==> src/rtl/mdio_master.sv <==
// Clause-22 MDIO management master: divides clk down to MDC and serialises one
// read or write frame per accepted host command, all in the clk domain.
module mdio_master #(
  parameter int unsigned HALF_DIV = 10,
  parameter int unsigned PRE_LEN  = 32
) (
  input  logic        clk,
  input  logic        rst_n,
  input  logic        cmd_valid,
  output logic        cmd_ready,
  input  logic        cmd_write,
  input  logic [4:0]  cmd_phy,
  input  logic [4:0]  cmd_reg,
  input  logic [15:0] cmd_wdata,
  input  logic        cmd_no_pre,
  output logic        rsp_valid,
  output logic [15:0] rsp_rdata,
  output logic        rsp_err,
  output logic        busy,
  output logic        mdc,
  output logic        mdio_out,
  output logic        mdio_z,
  input  logic        mdio_in
);

  localparam int unsigned DIV_W = (HALF_DIV > 2) ? $clog2(HALF_DIV) : 1;
  localparam int unsigned CNT_W = 6;
  localparam int unsigned FRM_W = 32;
  localparam logic [DIV_W-1:0] DIV_TC = DIV_W'(HALF_DIV - 1);

  typedef enum logic [2:0] {
    S_IDLE, S_PRE, S_STOP, S_ADDR, S_TA, S_DATA, S_DONE
  } state_e;

  state_e state_q, state_d;

  logic [DIV_W-1:0] div_q, div_d;
  logic             mdc_q, mdc_d;
  logic [CNT_W-1:0] cnt_q, cnt_d;
  logic [FRM_W-1:0] sh_q, sh_d;
  logic             write_q, write_d;
  logic [15:0]      rx_q, rx_d;
  logic             ta_err_q, ta_err_d;
  logic             mdio_out_q, mdio_out_d;
  logic             mdio_z_q, mdio_z_d;
  logic             rsp_valid_q, rsp_valid_d;
  logic [15:0]      rsp_rdata_q, rsp_rdata_d;
  logic             rsp_err_q, rsp_err_d;
  logic             cmd_ready_q, cmd_ready_d;

  logic             accept;
  logic             in_frame;
  logic             tc;
  logic             rise;
  logic             fall;
  logic             last_bit;
  logic             step;
  logic [FRM_W-1:0] cmd_frame;

  assign accept   = cmd_valid && cmd_ready_q;
  assign in_frame = (state_q == S_PRE) || (state_q == S_STOP) || (state_q == S_ADDR) ||
                    (state_q == S_TA)  || (state_q == S_DATA);
  assign tc       = in_frame && (div_q == DIV_TC);
  assign rise     = tc && !mdc_q;
  assign fall     = tc && mdc_q;
  assign step     = fall && last_bit;

  // ST, OP, PHYAD, REGAD, TA, DATA; bits after ADDR are unused on reads
  assign cmd_frame = {2'b01, (cmd_write ? 2'b01 : 2'b10), cmd_phy, cmd_reg, 2'b10,
                      (cmd_write ? cmd_wdata : 16'h0000)};

  always_comb begin
    last_bit = 1'b0;
    case (state_q)
      S_PRE:   last_bit = (cnt_q == CNT_W'(PRE_LEN - 1));
      S_STOP:  last_bit = (cnt_q == CNT_W'(3));
      S_ADDR:  last_bit = (cnt_q == CNT_W'(9));
      S_TA:    last_bit = (cnt_q == CNT_W'(1));
      S_DATA:  last_bit = (cnt_q == CNT_W'(15));
      default: last_bit = 1'b0;
    endcase
  end

  // State register
  always_ff @(posedge clk or negedge rst_n) begin
    if (!rst_n) state_q <= S_IDLE;
    else        state_q <= state_d;
  end

  // Next-state logic
  always_comb begin
    state_d = state_q;
    case (state_q)
      S_IDLE: if (accept) state_d = cmd_no_pre ? S_STOP : S_PRE;
      S_PRE:  if (step) state_d = S_STOP;
      S_STOP: if (step) state_d = S_ADDR;
      S_ADDR: if (step) state_d = S_TA;
      S_TA:   if (step) state_d = S_DATA;
      S_DATA: if (step) state_d = S_DONE;
      S_DONE: state_d = S_IDLE;
      default: state_d = S_IDLE;
    endcase
  end

  // Output and datapath next values
  always_comb begin
    div_d       = div_q;
    mdc_d       = mdc_q;
    cnt_d       = cnt_q;
    sh_d        = sh_q;
    write_d     = write_q;
    rx_d        = rx_q;
    ta_err_d    = ta_err_q;
    mdio_out_d  = mdio_out_q;
    mdio_z_d    = mdio_z_q;
    rsp_valid_d = 1'b0;
    rsp_rdata_d = rsp_rdata_q;
    rsp_err_d   = rsp_err_q;
    cmd_ready_d = (state_d == S_IDLE);

    if ((state_q == S_IDLE) && accept) begin
      write_d  = cmd_write;
      div_d    = '0;
      mdc_d    = 1'b0;
      cnt_d    = '0;
      mdio_z_d = 1'b0;
      if (cmd_no_pre) begin
        mdio_out_d = cmd_frame[FRM_W-1];
        sh_d       = {cmd_frame[FRM_W-2:0], 1'b0};
      end else begin
        mdio_out_d = 1'b1;
        sh_d       = cmd_frame;
      end
    end

    if (in_frame) begin
      if (tc) begin
        div_d = '0;
        mdc_d = !mdc_q;
      end else begin
        div_d = div_q + DIV_W'(1);
      end
    end

    // PHY-driven bits are captured as MDC rises
    if (rise) begin
      if ((state_q == S_TA) && (cnt_q == CNT_W'(1))) ta_err_d = mdio_in;
      if (state_q == S_DATA) rx_d = {rx_q[14:0], mdio_in};
    end

    // Host-driven bits advance as MDC falls
    if (fall) begin
      cnt_d = step ? '0 : cnt_q + CNT_W'(1);
      if ((state_q == S_DATA) && step) begin
        mdio_z_d    = 1'b1;
        mdio_out_d  = 1'b1;
        mdc_d       = 1'b0;
        rsp_valid_d = 1'b1;
        rsp_err_d   = write_q ? 1'b0 : ta_err_q;
        if (!write_q) rsp_rdata_d = rx_q;
      end else if ((state_q == S_PRE) && !step) begin
        mdio_out_d = 1'b1;
      end else begin
        mdio_out_d = sh_q[FRM_W-1];
        sh_d       = {sh_q[FRM_W-2:0], 1'b0};
        if ((state_q == S_ADDR) && step) mdio_z_d = !write_q;
      end
    end
  end

  always_ff @(posedge clk or negedge rst_n) begin
    if (!rst_n) begin
      div_q       <= '0;
      mdc_q       <= 1'b0;
      cnt_q       <= '0;
      sh_q        <= '0;
      write_q     <= 1'b0;
      rx_q        <= '0;
      ta_err_q    <= 1'b0;
      mdio_out_q  <= 1'b1;
      mdio_z_q    <= 1'b1;
      rsp_valid_q <= 1'b0;
      rsp_rdata_q <= '0;
      rsp_err_q   <= 1'b0;
      cmd_ready_q <= 1'b0;
    end else begin
      div_q       <= div_d;
      mdc_q       <= mdc_d;
      cnt_q       <= cnt_d;
      sh_q        <= sh_d;
      write_q     <= write_d;
      rx_q        <= rx_d;
      ta_err_q    <= ta_err_d;
      mdio_out_q  <= mdio_out_d;
      mdio_z_q    <= mdio_z_d;
      rsp_valid_q <= rsp_valid_d;
      rsp_rdata_q <= rsp_rdata_d;
      rsp_err_q   <= rsp_err_d;
      cmd_ready_q <= cmd_ready_d;
    end
  end

  assign cmd_ready = cmd_ready_q;
  assign busy      = !cmd_ready_q;
  assign mdc       = mdc_q;
  assign mdio_out  = mdio_out_q;
  assign mdio_z    = mdio_z_q;
  assign rsp_valid = rsp_valid_q;
  assign rsp_rdata = rsp_rdata_q;
  assign rsp_err   = rsp_err_q;

endmodule

==> config.mk <==
export PLATFORM = ihp-sg13g2
export DESIGN_NAME = mdio_master
export DESIGN_NICKNAME = d
export VERILOG_FILES = /design/src/rtl/mdio_master.sv
export SDC_FILE = /design/constraint.sdc
export NUM_CORES = 1
export LEC_CHECK = 0
export ABC_CLOCK_PERIOD_IN_PS = 4400
export BUFFER_PORTS_ARGS = -buffer_cell sg13g2_buf_2
export CAP_MARGIN = 5
export CORE_MARGIN = 20
export CORE_UTILIZATION = 62
export DETAILED_ROUTE_END_ITERATION = 12
export HOLD_SLACK_MARGIN = 0.02
export PLACE_DENSITY = 0.94
export SLEW_MARGIN = 10
export SYNTH_ARGS = -nofsm -noshare
export SYNTH_HDL_FRONTEND = slang
export SYNTH_SLANG_ARGS = --single-unit
export TNS_END_PERCENT = 5
==> constraint.sdc <==
create_clock -name clk -period 4.4 [get_ports clk]
set_input_delay 0.22 -clock clk [delete_from_list [all_inputs] [get_ports clk]]
set_output_delay 0.22 -clock clk [all_outputs]
set_load 0.1 [all_outputs]
==> run_results.csv, run 1 <==
group,metric,value,unit
logic_synthesis,syn_avg_cell_area,19.1,sq um
run_status,violations,"fanout limit",
detailed_routing,routedWlPerCell,27.0,microns
cells_and_area,drive_above_1_share,17.5,%
logic_synthesis,syn-instance-count,399,
cells_and_area,fillers,457,
timing,timing.slew.headroom,78.1,%
flow_run,drv_cap,0,
timing,fin_tns_setup,0,ns
clocking,htree_levels,4,
logic_synthesis,yosysWarnings,1,
timing,finClkSkew,0.00468,ns
timing,rsz0062_at_grt,"no",
run_status,status,"finished, violations left",
power,power.leakage,0.258,uW
logic_synthesis,synthesis.nets,431,
clocking,clock_sinks,85,
critical_path,crit_path_end_kind,"flop",
detailed_routing,post_drt_via_cell_ratio,6.72,
logic_synthesis,ys_types,33,
worst_hold_path,hp-class,"input pin to flop",
clocking,cts_resized,0,
floorplan,die_w,151,microns
floorplan,rows,28,
critical_path,start_kind,"flop",
global_routing,grt_pass1_vias,3335,
clocking,cts_tree,"done",
placement,postPlaceCellArea,8150,sq um
critical_path,crit_required,4.61,ns
floorplan,num_tap_cells,0,
cells_and_area,stdcell_area,8610,sq um
logic_synthesis,syn-cell-area,7620,sq um
logic_synthesis,synth_flop_cell,"dfrbpq_1",
power,max-vdd-ir-drop,2.97,mV
global_routing,antenna_found_initial,0,
logic_synthesis,yosys.area.top_type,"dfrbpq_1",
detailed_routing,drc,0,
logic_synthesis,synth_most_common_cell,"dfrbpq_1",
clocking,clockBufferDepth,2,
logic_synthesis,yosys-top-cells-count,"85 x dfrbpq_1, 54 x mux2_1, 41 x o21ai_1, 39 x inv_1, 29 x a22oi_1",
detailed_routing,firstDrtPassIters,4,
timing,hold_viol,0,
global_routing,grt-ovfl-total,0,
logic_synthesis,ys_seq_area_share,54.7,%
floorplan,die_area,22800,sq um
detailed_routing,num_vias,3345,
critical_path,arrival,2.41,ns
floorplan,fp.coreArea,11700,sq um
timing,final.min_clock_period,2.19,ns
clocking,cts_buffers,17,
timing,finalSetupViolCount,0,
placement,hpwl,10200,microns
global_routing,grtUsageTotal,8.33,%
floorplan,initial_core_util,65.2,%
cells_and_area,diodes,0,
logic_synthesis,ys_ff_latch,85,
placement,port_buffers,54,
timing,period_share,49.8,%
clocking,cts_setup_buffers,0,
timing,drv_fanout,1,
floorplan,io_pins,55,
cells_and_area,fin_cells,498,
clocking,clk_latency,0.33,ns
timing,slew_viol_final,0,
detailed_routing,wl,13500,microns
detailed_routing,final_antenna_net_count,0,
power,p_per_area,180,nW/um^2
clocking,cts_root_buf,"buf_4",
timing,fmax,0.456,GHz
placement,dp.cells,470,
global_routing,grt_pass1_wl,21500,microns
floorplan,die_h,151,microns
cells_and_area,fin_nets,521,
logic_synthesis,synthTopCellsByArea,"dfrbpq_1 55%, mux2_1 13%, o21ai_1 4.9%",
critical_path,critPathKind,"flop to flop",
cells_and_area,area_delta_synth_final,13.0,%
timing,worst_pin_slew,0.550,ns
detailed_routing,initialDrtViolationCount,263,
clocking,clkSlewWorstSetupHoldPaths,0.03,ns
critical_path,crit_fanout,8,
logic_synthesis,yosysTopAreaCellShare,54.7,%
global_routing,grt_max_degree,17,
clocking,holdBufCountCts,0,
placement,place_congestion,0.490,
-- worst max-delay path: stages, from the launching register on --
cell,delay [ns]
dfrbpq_1,0.20
buf_1,0.18
nor2b_2,0.16
a221oi_1,0.10
nand3b_1,0.18
a221oi_1,0.25
nand3_1,0.14
nor3_2,0.21
buf_1,0.19
buf_1,0.23
mux2_2,0.22
-- cells in the final DEF (no fill, tap or decap), types with 3 or more instances in the layout --
| cell type | instances |
|---|---|
| a221oi_1 | 6 |
| mux2_2 | 6 |
| buf_8 | 16 |
| nor2b_1 | 6 |
| a21o_1 | 9 |
| nand3_1 | 9 |
| and2_1 | 3 |
| nor3_1 | 8 |
| a22oi_1 | 29 |
| nor2_1 | 16 |
| buf_1 | 38 |
| o21ai_1 | 41 |
| buf_2 | 54 |
| a21oi_1 | 17 |
| nand2_1 | 16 |
| mux2_1 | 54 |
| nor4_1 | 4 |
| nand4_1 | 6 |
| dfrbpq_1 | 85 |
| inv_1 | 50 |
| nand2b_1 | 6 |
-- routing by layer --
| layer | up-vias | wire [microns] | track usage, % |
|---|---|---|---|
| Metal5 | - | 0 | 0 |
| Metal2 | 1553 | 7280 | 22.8 |
| Metal3 | 119 | 5400 | 11.8 |
| Metal1 | 1673 | - | - |
| Metal4 | 0 | 775 | 0.0822 |
-- through the flow --
step	hold slack, ns	power (uW)	utilization [%]	setup slack (ns)
after global placement	0.275	1090	69.8	2.35
final	0.0912	1550	73.6	2.21
after floorplan	0.263	1060	-	2.70
after global routing	0.0741	1590	73.6	2.06
after detailed placement	0.287	1090	69.8	2.25
after CTS	0.0751	1560	73.6	2.24
-- cell type report --
class | instances | area (sq um) | area share [%]
Sequential cell | 85 | 4160 | 48.4
Multi-Input combinational cell | 252 | 3000 | 34.8
Timing Repair Buffer | 92 | 766 | 8.90
Clock buffer | 17 | 392 | 4.55
Inverter | 41 | 227 | 2.64
Clock inverter | 11 | 59.9 | 0.696
-- flip-flops by register name, summed over array words and instances, names as in the netlist --
name and flops:
cmd_ready 1, cnt_q 6, div_q 4, mdc 1
mdio_out 1, mdio_z 1, rsp_err 1, rsp_rdata 16
rsp_valid 1, rx_q 16, sh_q 32, state_q 3
ta_err_q 1, write_q 1
-- final timing paths --
check                           cells after the start        from      endpoint  slack [ns]
worst max-delay path                               10  state_q[2]  rsp_rdata[2]        2.21
max in group asynchronous                           5       rst_n       sh_q[7]        3.29
worst min register to register                      2    mdio_out      mdio_out        0.29
worst max register to register                     10  state_q[2]  rsp_rdata[2]        2.21
worst min-delay path                                2     mdio_in       rx_q[0]        0.09
min in group asynchronous                           1       rst_n      cnt_q[2]        0.12
-- logic make-up after synthesis --
| logic type | count (synthesis) | share of synthesized area [%] |
|---|---|---|
| simple gates | 87 | 10.6 |
| mux | 60 | 14.4 |
| flops | 85 | 54.7 |
| xor+xnor | 2 | 0.381 |
| compound gates | 103 | 13.9 |
| buf+inv | 62 | 6.00 |
-- where the power goes --
group          switching [uW]  internal [uW]
logic                    22.2           20.8
registers               0.183           1030
clock network             192            281
total                     214           1340
Power figures use the tool's default switching activity.
==> run 2: changes to the inputs <==
Settings changed: ABC_CLOCK_PERIOD_IN_PS 4400 to 1800, CORE_UTILIZATION 62 to 52, PLACE_DENSITY 0.94 to 0.85.
Clock period 4.4 ns to 1.8 ns, I/O delays scaled along.
==> run 2 against run 1 <==
Compared with the run above: the run still ends with fanout limit unresolved; non-clock buffer count is 18 higher; combinational power grew to 2.6 times the previous value; via count shrank 1.6%; count of clock-buffer cells in the layout unchanged; sequential cell count stayed put; sequential share of layout area shrank 1.1 points; clock skew is essentially flat; first-iteration DRC count increased by 8.4%; setup slack lost 2.1 ns; core utilization is 11 points lower; register-to-register slack lost 2.1 ns; power is 150% higher; highest routed layer is now Metal5.
==> run_results.csv, run 2 (synthesized netlist as in run 1, its figures left out) <==
group,metric,value,unit
run_status,status,"finished, violations left",
run_status,violations,"fanout limit",
timing,timing.slew.headroom,88.7,%
cells_and_area,largest_register_ffs,32,
clocking,clockBufferDepth,2,
global_routing,grt-ovfl-total,0,
floorplan,fp.coreArea,14100,sq um
detailed_routing,post_drt_via_cell_ratio,6.38,
detailed_routing,wl_metal3,5190,microns
placement,hpwl,10300,microns
power,p_per_area,432,nW/um^2
detailed_routing,final_antenna_net_count,0,
detailed_routing,wl_metal2,7550,microns
floorplan,io_pins,55,
floorplan,die_h,161,microns
cells_and_area,top_register,"sh_q",
floorplan,initial_core_util,54.0,%
cells_and_area,area_delta_synth_final,15.5,%
worst_hold_path,hp-class,"input pin to flop",
detailed_routing,wl,13400,microns
critical_path,r2r-start,"state_q[0]",
detailed_routing,initialDrtViolationCount,285,
critical_path,crit_path_end_kind,"flop",
timing,worst_pin_slew,0.283,ns
timing,period_share,94.4,%
detailed_routing,firstDrtPassIters,4,
detailed_routing,wl_metal4,608,microns
detailed_routing,routedWlPerCell,25.9,microns
critical_path,crit_required,2.00,ns
cells_and_area,fin_nets,539,
clocking,htree_levels,4,
floorplan,die_area,25900,sq um
floorplan,num_tap_cells,0,
global_routing,antenna_found_initial,0,
floorplan,die_w,161,microns
global_routing,grt_pass1_vias,3316,
cells_and_area,final_cell_mix,"85 x dfrbpq_1, 62 x buf_2, 54 x mux2_1",
critical_path,cp_num_buf_inv,3,
detailed_routing,num_vias,3293,
clocking,clkSlewWorstSetupHoldPaths,0.03,ns
global_routing,grt_pass1_wl,21200,microns
critical_path,arrival,1.90,ns
timing,finalSetupViolCount,0,
global_routing,grt_max_degree,17,
clocking,cts_tree,"done",
critical_path,crit_family,"simple AND/OR/NAND/NOR gates",
critical_path,startpoint,"state_q[0]",
critical_path,critPathSlowestCell,"a221oi_1",
critical_path,critPathKind,"flop to flop",
critical_path,cp_slowest_stage_delay,0.24,ns
clocking,cts_buffers,17,
clocking,clk_latency,0.33,ns
clocking,clock_sinks,85,
detailed_routing,drc,0,
critical_path,crit_fanout,8,
power,power.leakage,0.393,uW
timing,drv_fanout,1,
timing,finClkSkew,0.00498,ns
timing,slew_viol_final,0,
placement,place_congestion,0.490,
critical_path,start_kind,"flop",
timing,fmax,0.589,GHz
timing,final.min_clock_period,1.70,ns
cells_and_area,final_common_cell,"dfrbpq_1",
clocking,cts_root_buf,"buf_4",
cells_and_area,drive_above_1_share,18.8,%
placement,port_buffers,54,
timing,hold_viol,0,
timing,rsz0062_at_grt,"no",
worst_hold_path,worstHoldStart,"cmd_write",
global_routing,grtUsageTotal,7.13,%
floorplan,rows,31,
critical_path,worstPathCellList,"inv_1 -> a221oi_1 -> nand3b_1 -> a221oi_1 -> buf_1 -> nor4_2 -> buf_2 -> nand4_1 -> o21ai_1",
timing,fin_tns_setup,0,ns
flow_run,drv_cap,0,
critical_path,worst_path_most_repeated_cell,"a221oi_1",
power,totalPowerFinal,3800,uW
power,max-vdd-ir-drop,8.04,mV
cells_and_area,diodes,0,
-- run 2: cell types whose count changed in the layout (fill, tap and decap cells not counted), sizes merged --
cell / change
dlygate4sd3: +3
buf: +15
-- run 2: through the flow --
stage                     setup slack (ns)  util, %  cells  hold slack (ns)  cell area [sq um]
after floorplan                     0.0983        -    399            0.187               7620
after global placement               0.167     58.5    482            0.281               8260
after detailed placement            0.0824     58.5    482            0.288               8260
after CTS                           0.0683     62.1    513           0.0257               8760
after global routing             0.0000657     62.3    516           0.0349               8800
final                                0.101     62.3    516           0.0448               8800
-- run 2: layout make-up --
type	instances	area (sq um)
flip-flops and latches	85	4160
fillers	669	5320
repair buffers	110	962
clock buffers	17	392
inverters	41	227
clock inverters	11	59.9
multi-input cells	252	3000
-- run 2: what timing repair did --
action	CTS	global route
setup endpoints to repair	0	40
hold buffers	3	0
setup buffers	0	3
resized for setup	0	5
endpoints found under the hold margin	4	0
-- run 2: worst paths after layout --
check,end,slack [ns],cells after the start
min in group asynchronous,mdio_z,0.15,2
worst max register to register,cnt_q[2],0.10,9
worst min-delay path,sh_q[29],0.04,3
max in group asynchronous,sh_q[4],1.28,3
worst max-delay path,cnt_q[2],0.10,9
worst min register to register,mdio_out,0.29,2
-- run 2: tightest hold or removal path, delay by kind of cell --
family	cells	cell delay [ns]
AO/OA/AOI/OAI	1	0.07
XOR/XNOR	1	0.09
buffers and inverters	1	0.09
-- run 2: power by group --
group / switching, uW / internal (uW)
clock: 476 / 688
combinational: 54.5 / 55.9
sequential: 0.381 / 2530
-- run 2: per-layer routing --
metal   vias up  GRT usage (%)  share of wire (%)
Metal1     1713              -                  -
Metal2     1458           19.6                 56
Metal3      119           9.97                 39
Metal4        3          0.105                4.5
Metal5        -              0               0.25
==> run 3: changes to the inputs <==
Settings changed: ABC_AREA from default to 1, PLACE_DENSITY 0.85 to 0.84.
==> run 3 against run 2 <==
Compared with the run above: the run still ends with fanout limit unresolved; via count up 15%; critical path type unchanged; area after synthesis up 1.8%; synthesized cell count up 22%; first-iteration DRC count down 19%; cell count up 21%; global-route usage up 0.56 points; clock power about the same; largest power group unchanged; routed wire length up 8.4%; critical endpoint is now sh_q[27]; largest cell class unchanged; maximum frequency down 0.91%; power down 2.6%; sequential power down 4%.
==> run_results.csv, run 3 <==
group,metric,value,unit
timing,slew_viol_final,0,
critical_path,crit_path_end_kind,"flop",
global_routing,grt_pass1_wl,23400,microns
clocking,cts_buffers,17,
floorplan,initial_core_util,54.3,%
floorplan,num_tap_cells,0,
cells_and_area,multi_input_area,2850,sq um
critical_path,worstPathCellList,"buf_8 -> nand2_2 -> nor2_2 -> a21oi_1 -> nor2_1 -> nand3_1 -> nand2_2 -> nand3_1 -> inv_2 -> nor2b_2 -> nand2_2 -> buf_2 -> buf_2 -> nand3_1 -> nand3_1",
timing,fin_tns_setup,0,ns
clocking,clkSlewWorstSetupHoldPaths,0.03,ns
floorplan,fp.coreArea,14300,sq um
cells_and_area,largest_register_ffs,32,
logic_synthesis,ys_seq_area_share,53.7,%
cells_and_area,drive_above_1_share,19.7,%
logic_synthesis,synth_most_common_cell,"dfrbpq_1",
detailed_routing,wl_metal3,5740,microns
power,totalPowerFinal,3700,uW
clocking,clock_sinks,85,
cells_and_area,final_cell_mix,"85 x dfrbpq_1, 79 x nand2_1, 75 x nand3_1",
global_routing,grtUsageTotal,7.69,%
cells_and_area,top_register,"sh_q",
critical_path,r2r_slack,0.09,ns
timing,fmax,0.583,GHz
power,p_per_area,408,nW/um^2
run_status,status,"finished, violations left",
clocking,clockBufferDepth,2,
global_routing,grt_max_degree,17,
worst_hold_path,hp-class,"input pin to flop",
detailed_routing,wl_metal2,7920,microns
detailed_routing,final_antenna_net_count,0,
critical_path,crit_required,2.01,ns
timing,finClkSkew,0.00527,ns
critical_path,cp_num_buf_inv,4,
cells_and_area,stdcell_area,9070,sq um
placement,hpwl,10900,microns
detailed_routing,top_layer,"Metal4",
critical_path,arrival,1.93,ns
logic_synthesis,ys_types,28,
global_routing,grt_pass1_vias,3763,
critical_path,start_kind,"flop",
logic_synthesis,yosys-top-cells-count,"85 x dfrbpq_1, 79 x nand2_1, 75 x nand3_1, 55 x inv_1, 43 x o21ai_1",
cells_and_area,fillers,696,
placement,postPlaceCellArea,8270,sq um
detailed_routing,num_vias,3785,
placement,place_congestion,0.534,
floorplan,rows,31,
global_routing,antenna_found_initial,0,
logic_synthesis,ys_ff_latch,85,
critical_path,cp_slowest_stage_delay,0.21,ns
floorplan,die_h,162,microns
detailed_routing,post_drt_via_cell_ratio,6.07,
detailed_routing,drc,0,
detailed_routing,wl_metal4,847,microns
critical_path,crit_fanout,8,
logic_synthesis,yosysTopAreaCellShare,53.7,%
cells_and_area,area_delta_synth_final,17.0,%
power,max-vdd-ir-drop,6.19,mV
floorplan,io_pins,55,
clocking,clk_latency,0.33,ns
clocking,cts_tree,"done",
cells_and_area,fin_nets,647,
timing,hold_viol,0,
placement,port_buffers,54,
cells_and_area,fin_cells,624,
detailed_routing,firstDrtPassIters,4,
timing,final.min_clock_period,1.71,ns
clocking,htree_levels,4,
logic_synthesis,synthTopCellsByArea,"dfrbpq_1 54%, nand3_1 8.8%, nand2_1 7.4%",
detailed_routing,routedWlPerCell,23.3,microns
logic_synthesis,syn-cell-area,7750,sq um
global_routing,grt-ovfl-total,0,
logic_synthesis,synthesis.nets,518,
cells_and_area,diodes,0,
logic_synthesis,yosysWarnings,1,
floorplan,die_w,162,microns
cells_and_area,regArea,4160,sq um
timing,worst_pin_slew,0.256,ns
logic_synthesis,syn_avg_cell_area,16.0,sq um
power,power.leakage,0.391,uW
critical_path,crit_family,"simple AND/OR/NAND/NOR gates",
floorplan,die_area,26300,sq um
critical_path,critPathKind,"flop to flop",
placement,dp.cells,572,
run_status,violations,"fanout limit",
cells_and_area,final_common_cell,"dfrbpq_1",
critical_path,worst_path_most_repeated_cell,"nand3_1",
logic_synthesis,syn-instance-count,486,
timing,period_share,95.3,%
logic_synthesis,synth_flop_cell,"dfrbpq_1",
critical_path,critPathSlowestCell,"dfrbpq_1",
detailed_routing,wl,14500,microns
logic_synthesis,yosys.area.top_type,"dfrbpq_1",
detailed_routing,initialDrtViolationCount,230,
timing,timing.slew.headroom,89.8,%
timing,finalSetupViolCount,0,
timing,drv_fanout,1,
flow_run,drv_cap,0,
clocking,cts_root_buf,"buf_4",
[run 3: changes by cell type in the layout (fill, tap and decap cells not counted), moves of 4 or more]
cell	before	now
nand2_2	1	30
a21o_1	9	0
buf_1	43	57
mux2_2	6	0
nand2_1	16	79
nor3_1	8	4
nor2_1	16	20
dlygate4sd3_1	3	15
nand3_1	9	75
mux2_1	54	1
inv_1	50	65
a221oi_1	6	0
[run 3: timing repair]
| action | CTS | global route |
|---|---|---|
| setup buffers | 0 | 9 |
| endpoints found under the hold margin | 14 | 0 |
| resized for setup | 0 | 8 |
| setup endpoints to repair | 0 | 37 |
| hold buffers | 15 | 0 |
[run 3: path summary, 6_finish.rpt]
kind / from / to / cells after the start
setup reg to reg: state_q[1] / sh_q[27] / 15
min in group asynchronous: rst_n / div_q[0] / 2
hold / removal: cmd_wdata[0] / sh_q[0] / 5
max in group asynchronous: rst_n / sh_q[15] / 4
setup / recovery: state_q[1] / sh_q[27] / 15
hold reg to reg: rsp_rdata[6] / rsp_rdata[6] / 2
[run 3: per-layer routing]
metal   global-route usage (%)  up-vias
Metal5                       0        -
Metal4                   0.192        0
Metal3                    10.9      142
Metal2                    20.9     1695
Metal1                       -     1948
[run 3: worst min-delay path: cells and delay by family]
kind            cells  cell delay (ns)
buf+inv             2             0.10
simple gates        2             0.09
compound gates      1             0.07
[run 3: where the power goes]
group / switching, uW / total (uW) / internal [uW]
Clock: 486 / 1170 / 688
Sequential: 0.302 / 2440 / 2440
Combinational: 51.6 / 91.8 / 40.1
[run 3: layout make-up]
class / instances / area share, %
sequential: 85 / 45.9
multi-input combinational: 317 / 31.5
timing repair buffer: 133 / 13.6
clock buffer: 17 / 4.32
inverter: 61 / 4.08
clock inverter: 11 / 0.660
[run 3: metrics by stage]
step	util [%]	setup WS, ns	hold WS (ns)
detailed placement	57.9	0.0488	0.281
global route	63.5	-0.0177	0.0485
floorplan	-	0.313	0.187
global placement	57.9	0.164	0.278
CTS	62.8	0.00609	0.0353
finish	63.5	0.0853	0.0479
[run 3: cell families (layout without fill, tap and decap cells)]
| logic type | after synthesis | after routing | share of synthesized area (%) |
|---|---|---|---|
| xor+xnor | 2 | 2 | 0.374 |
| mux | 1 | 1 | 0.234 |
| compound gates | 85 | 85 | 10.7 |
| flops | 85 | 85 | 53.7 |
| simple gates | 229 | 229 | 25.4 |
| buf+inv | 84 | 222 | 9.59 |
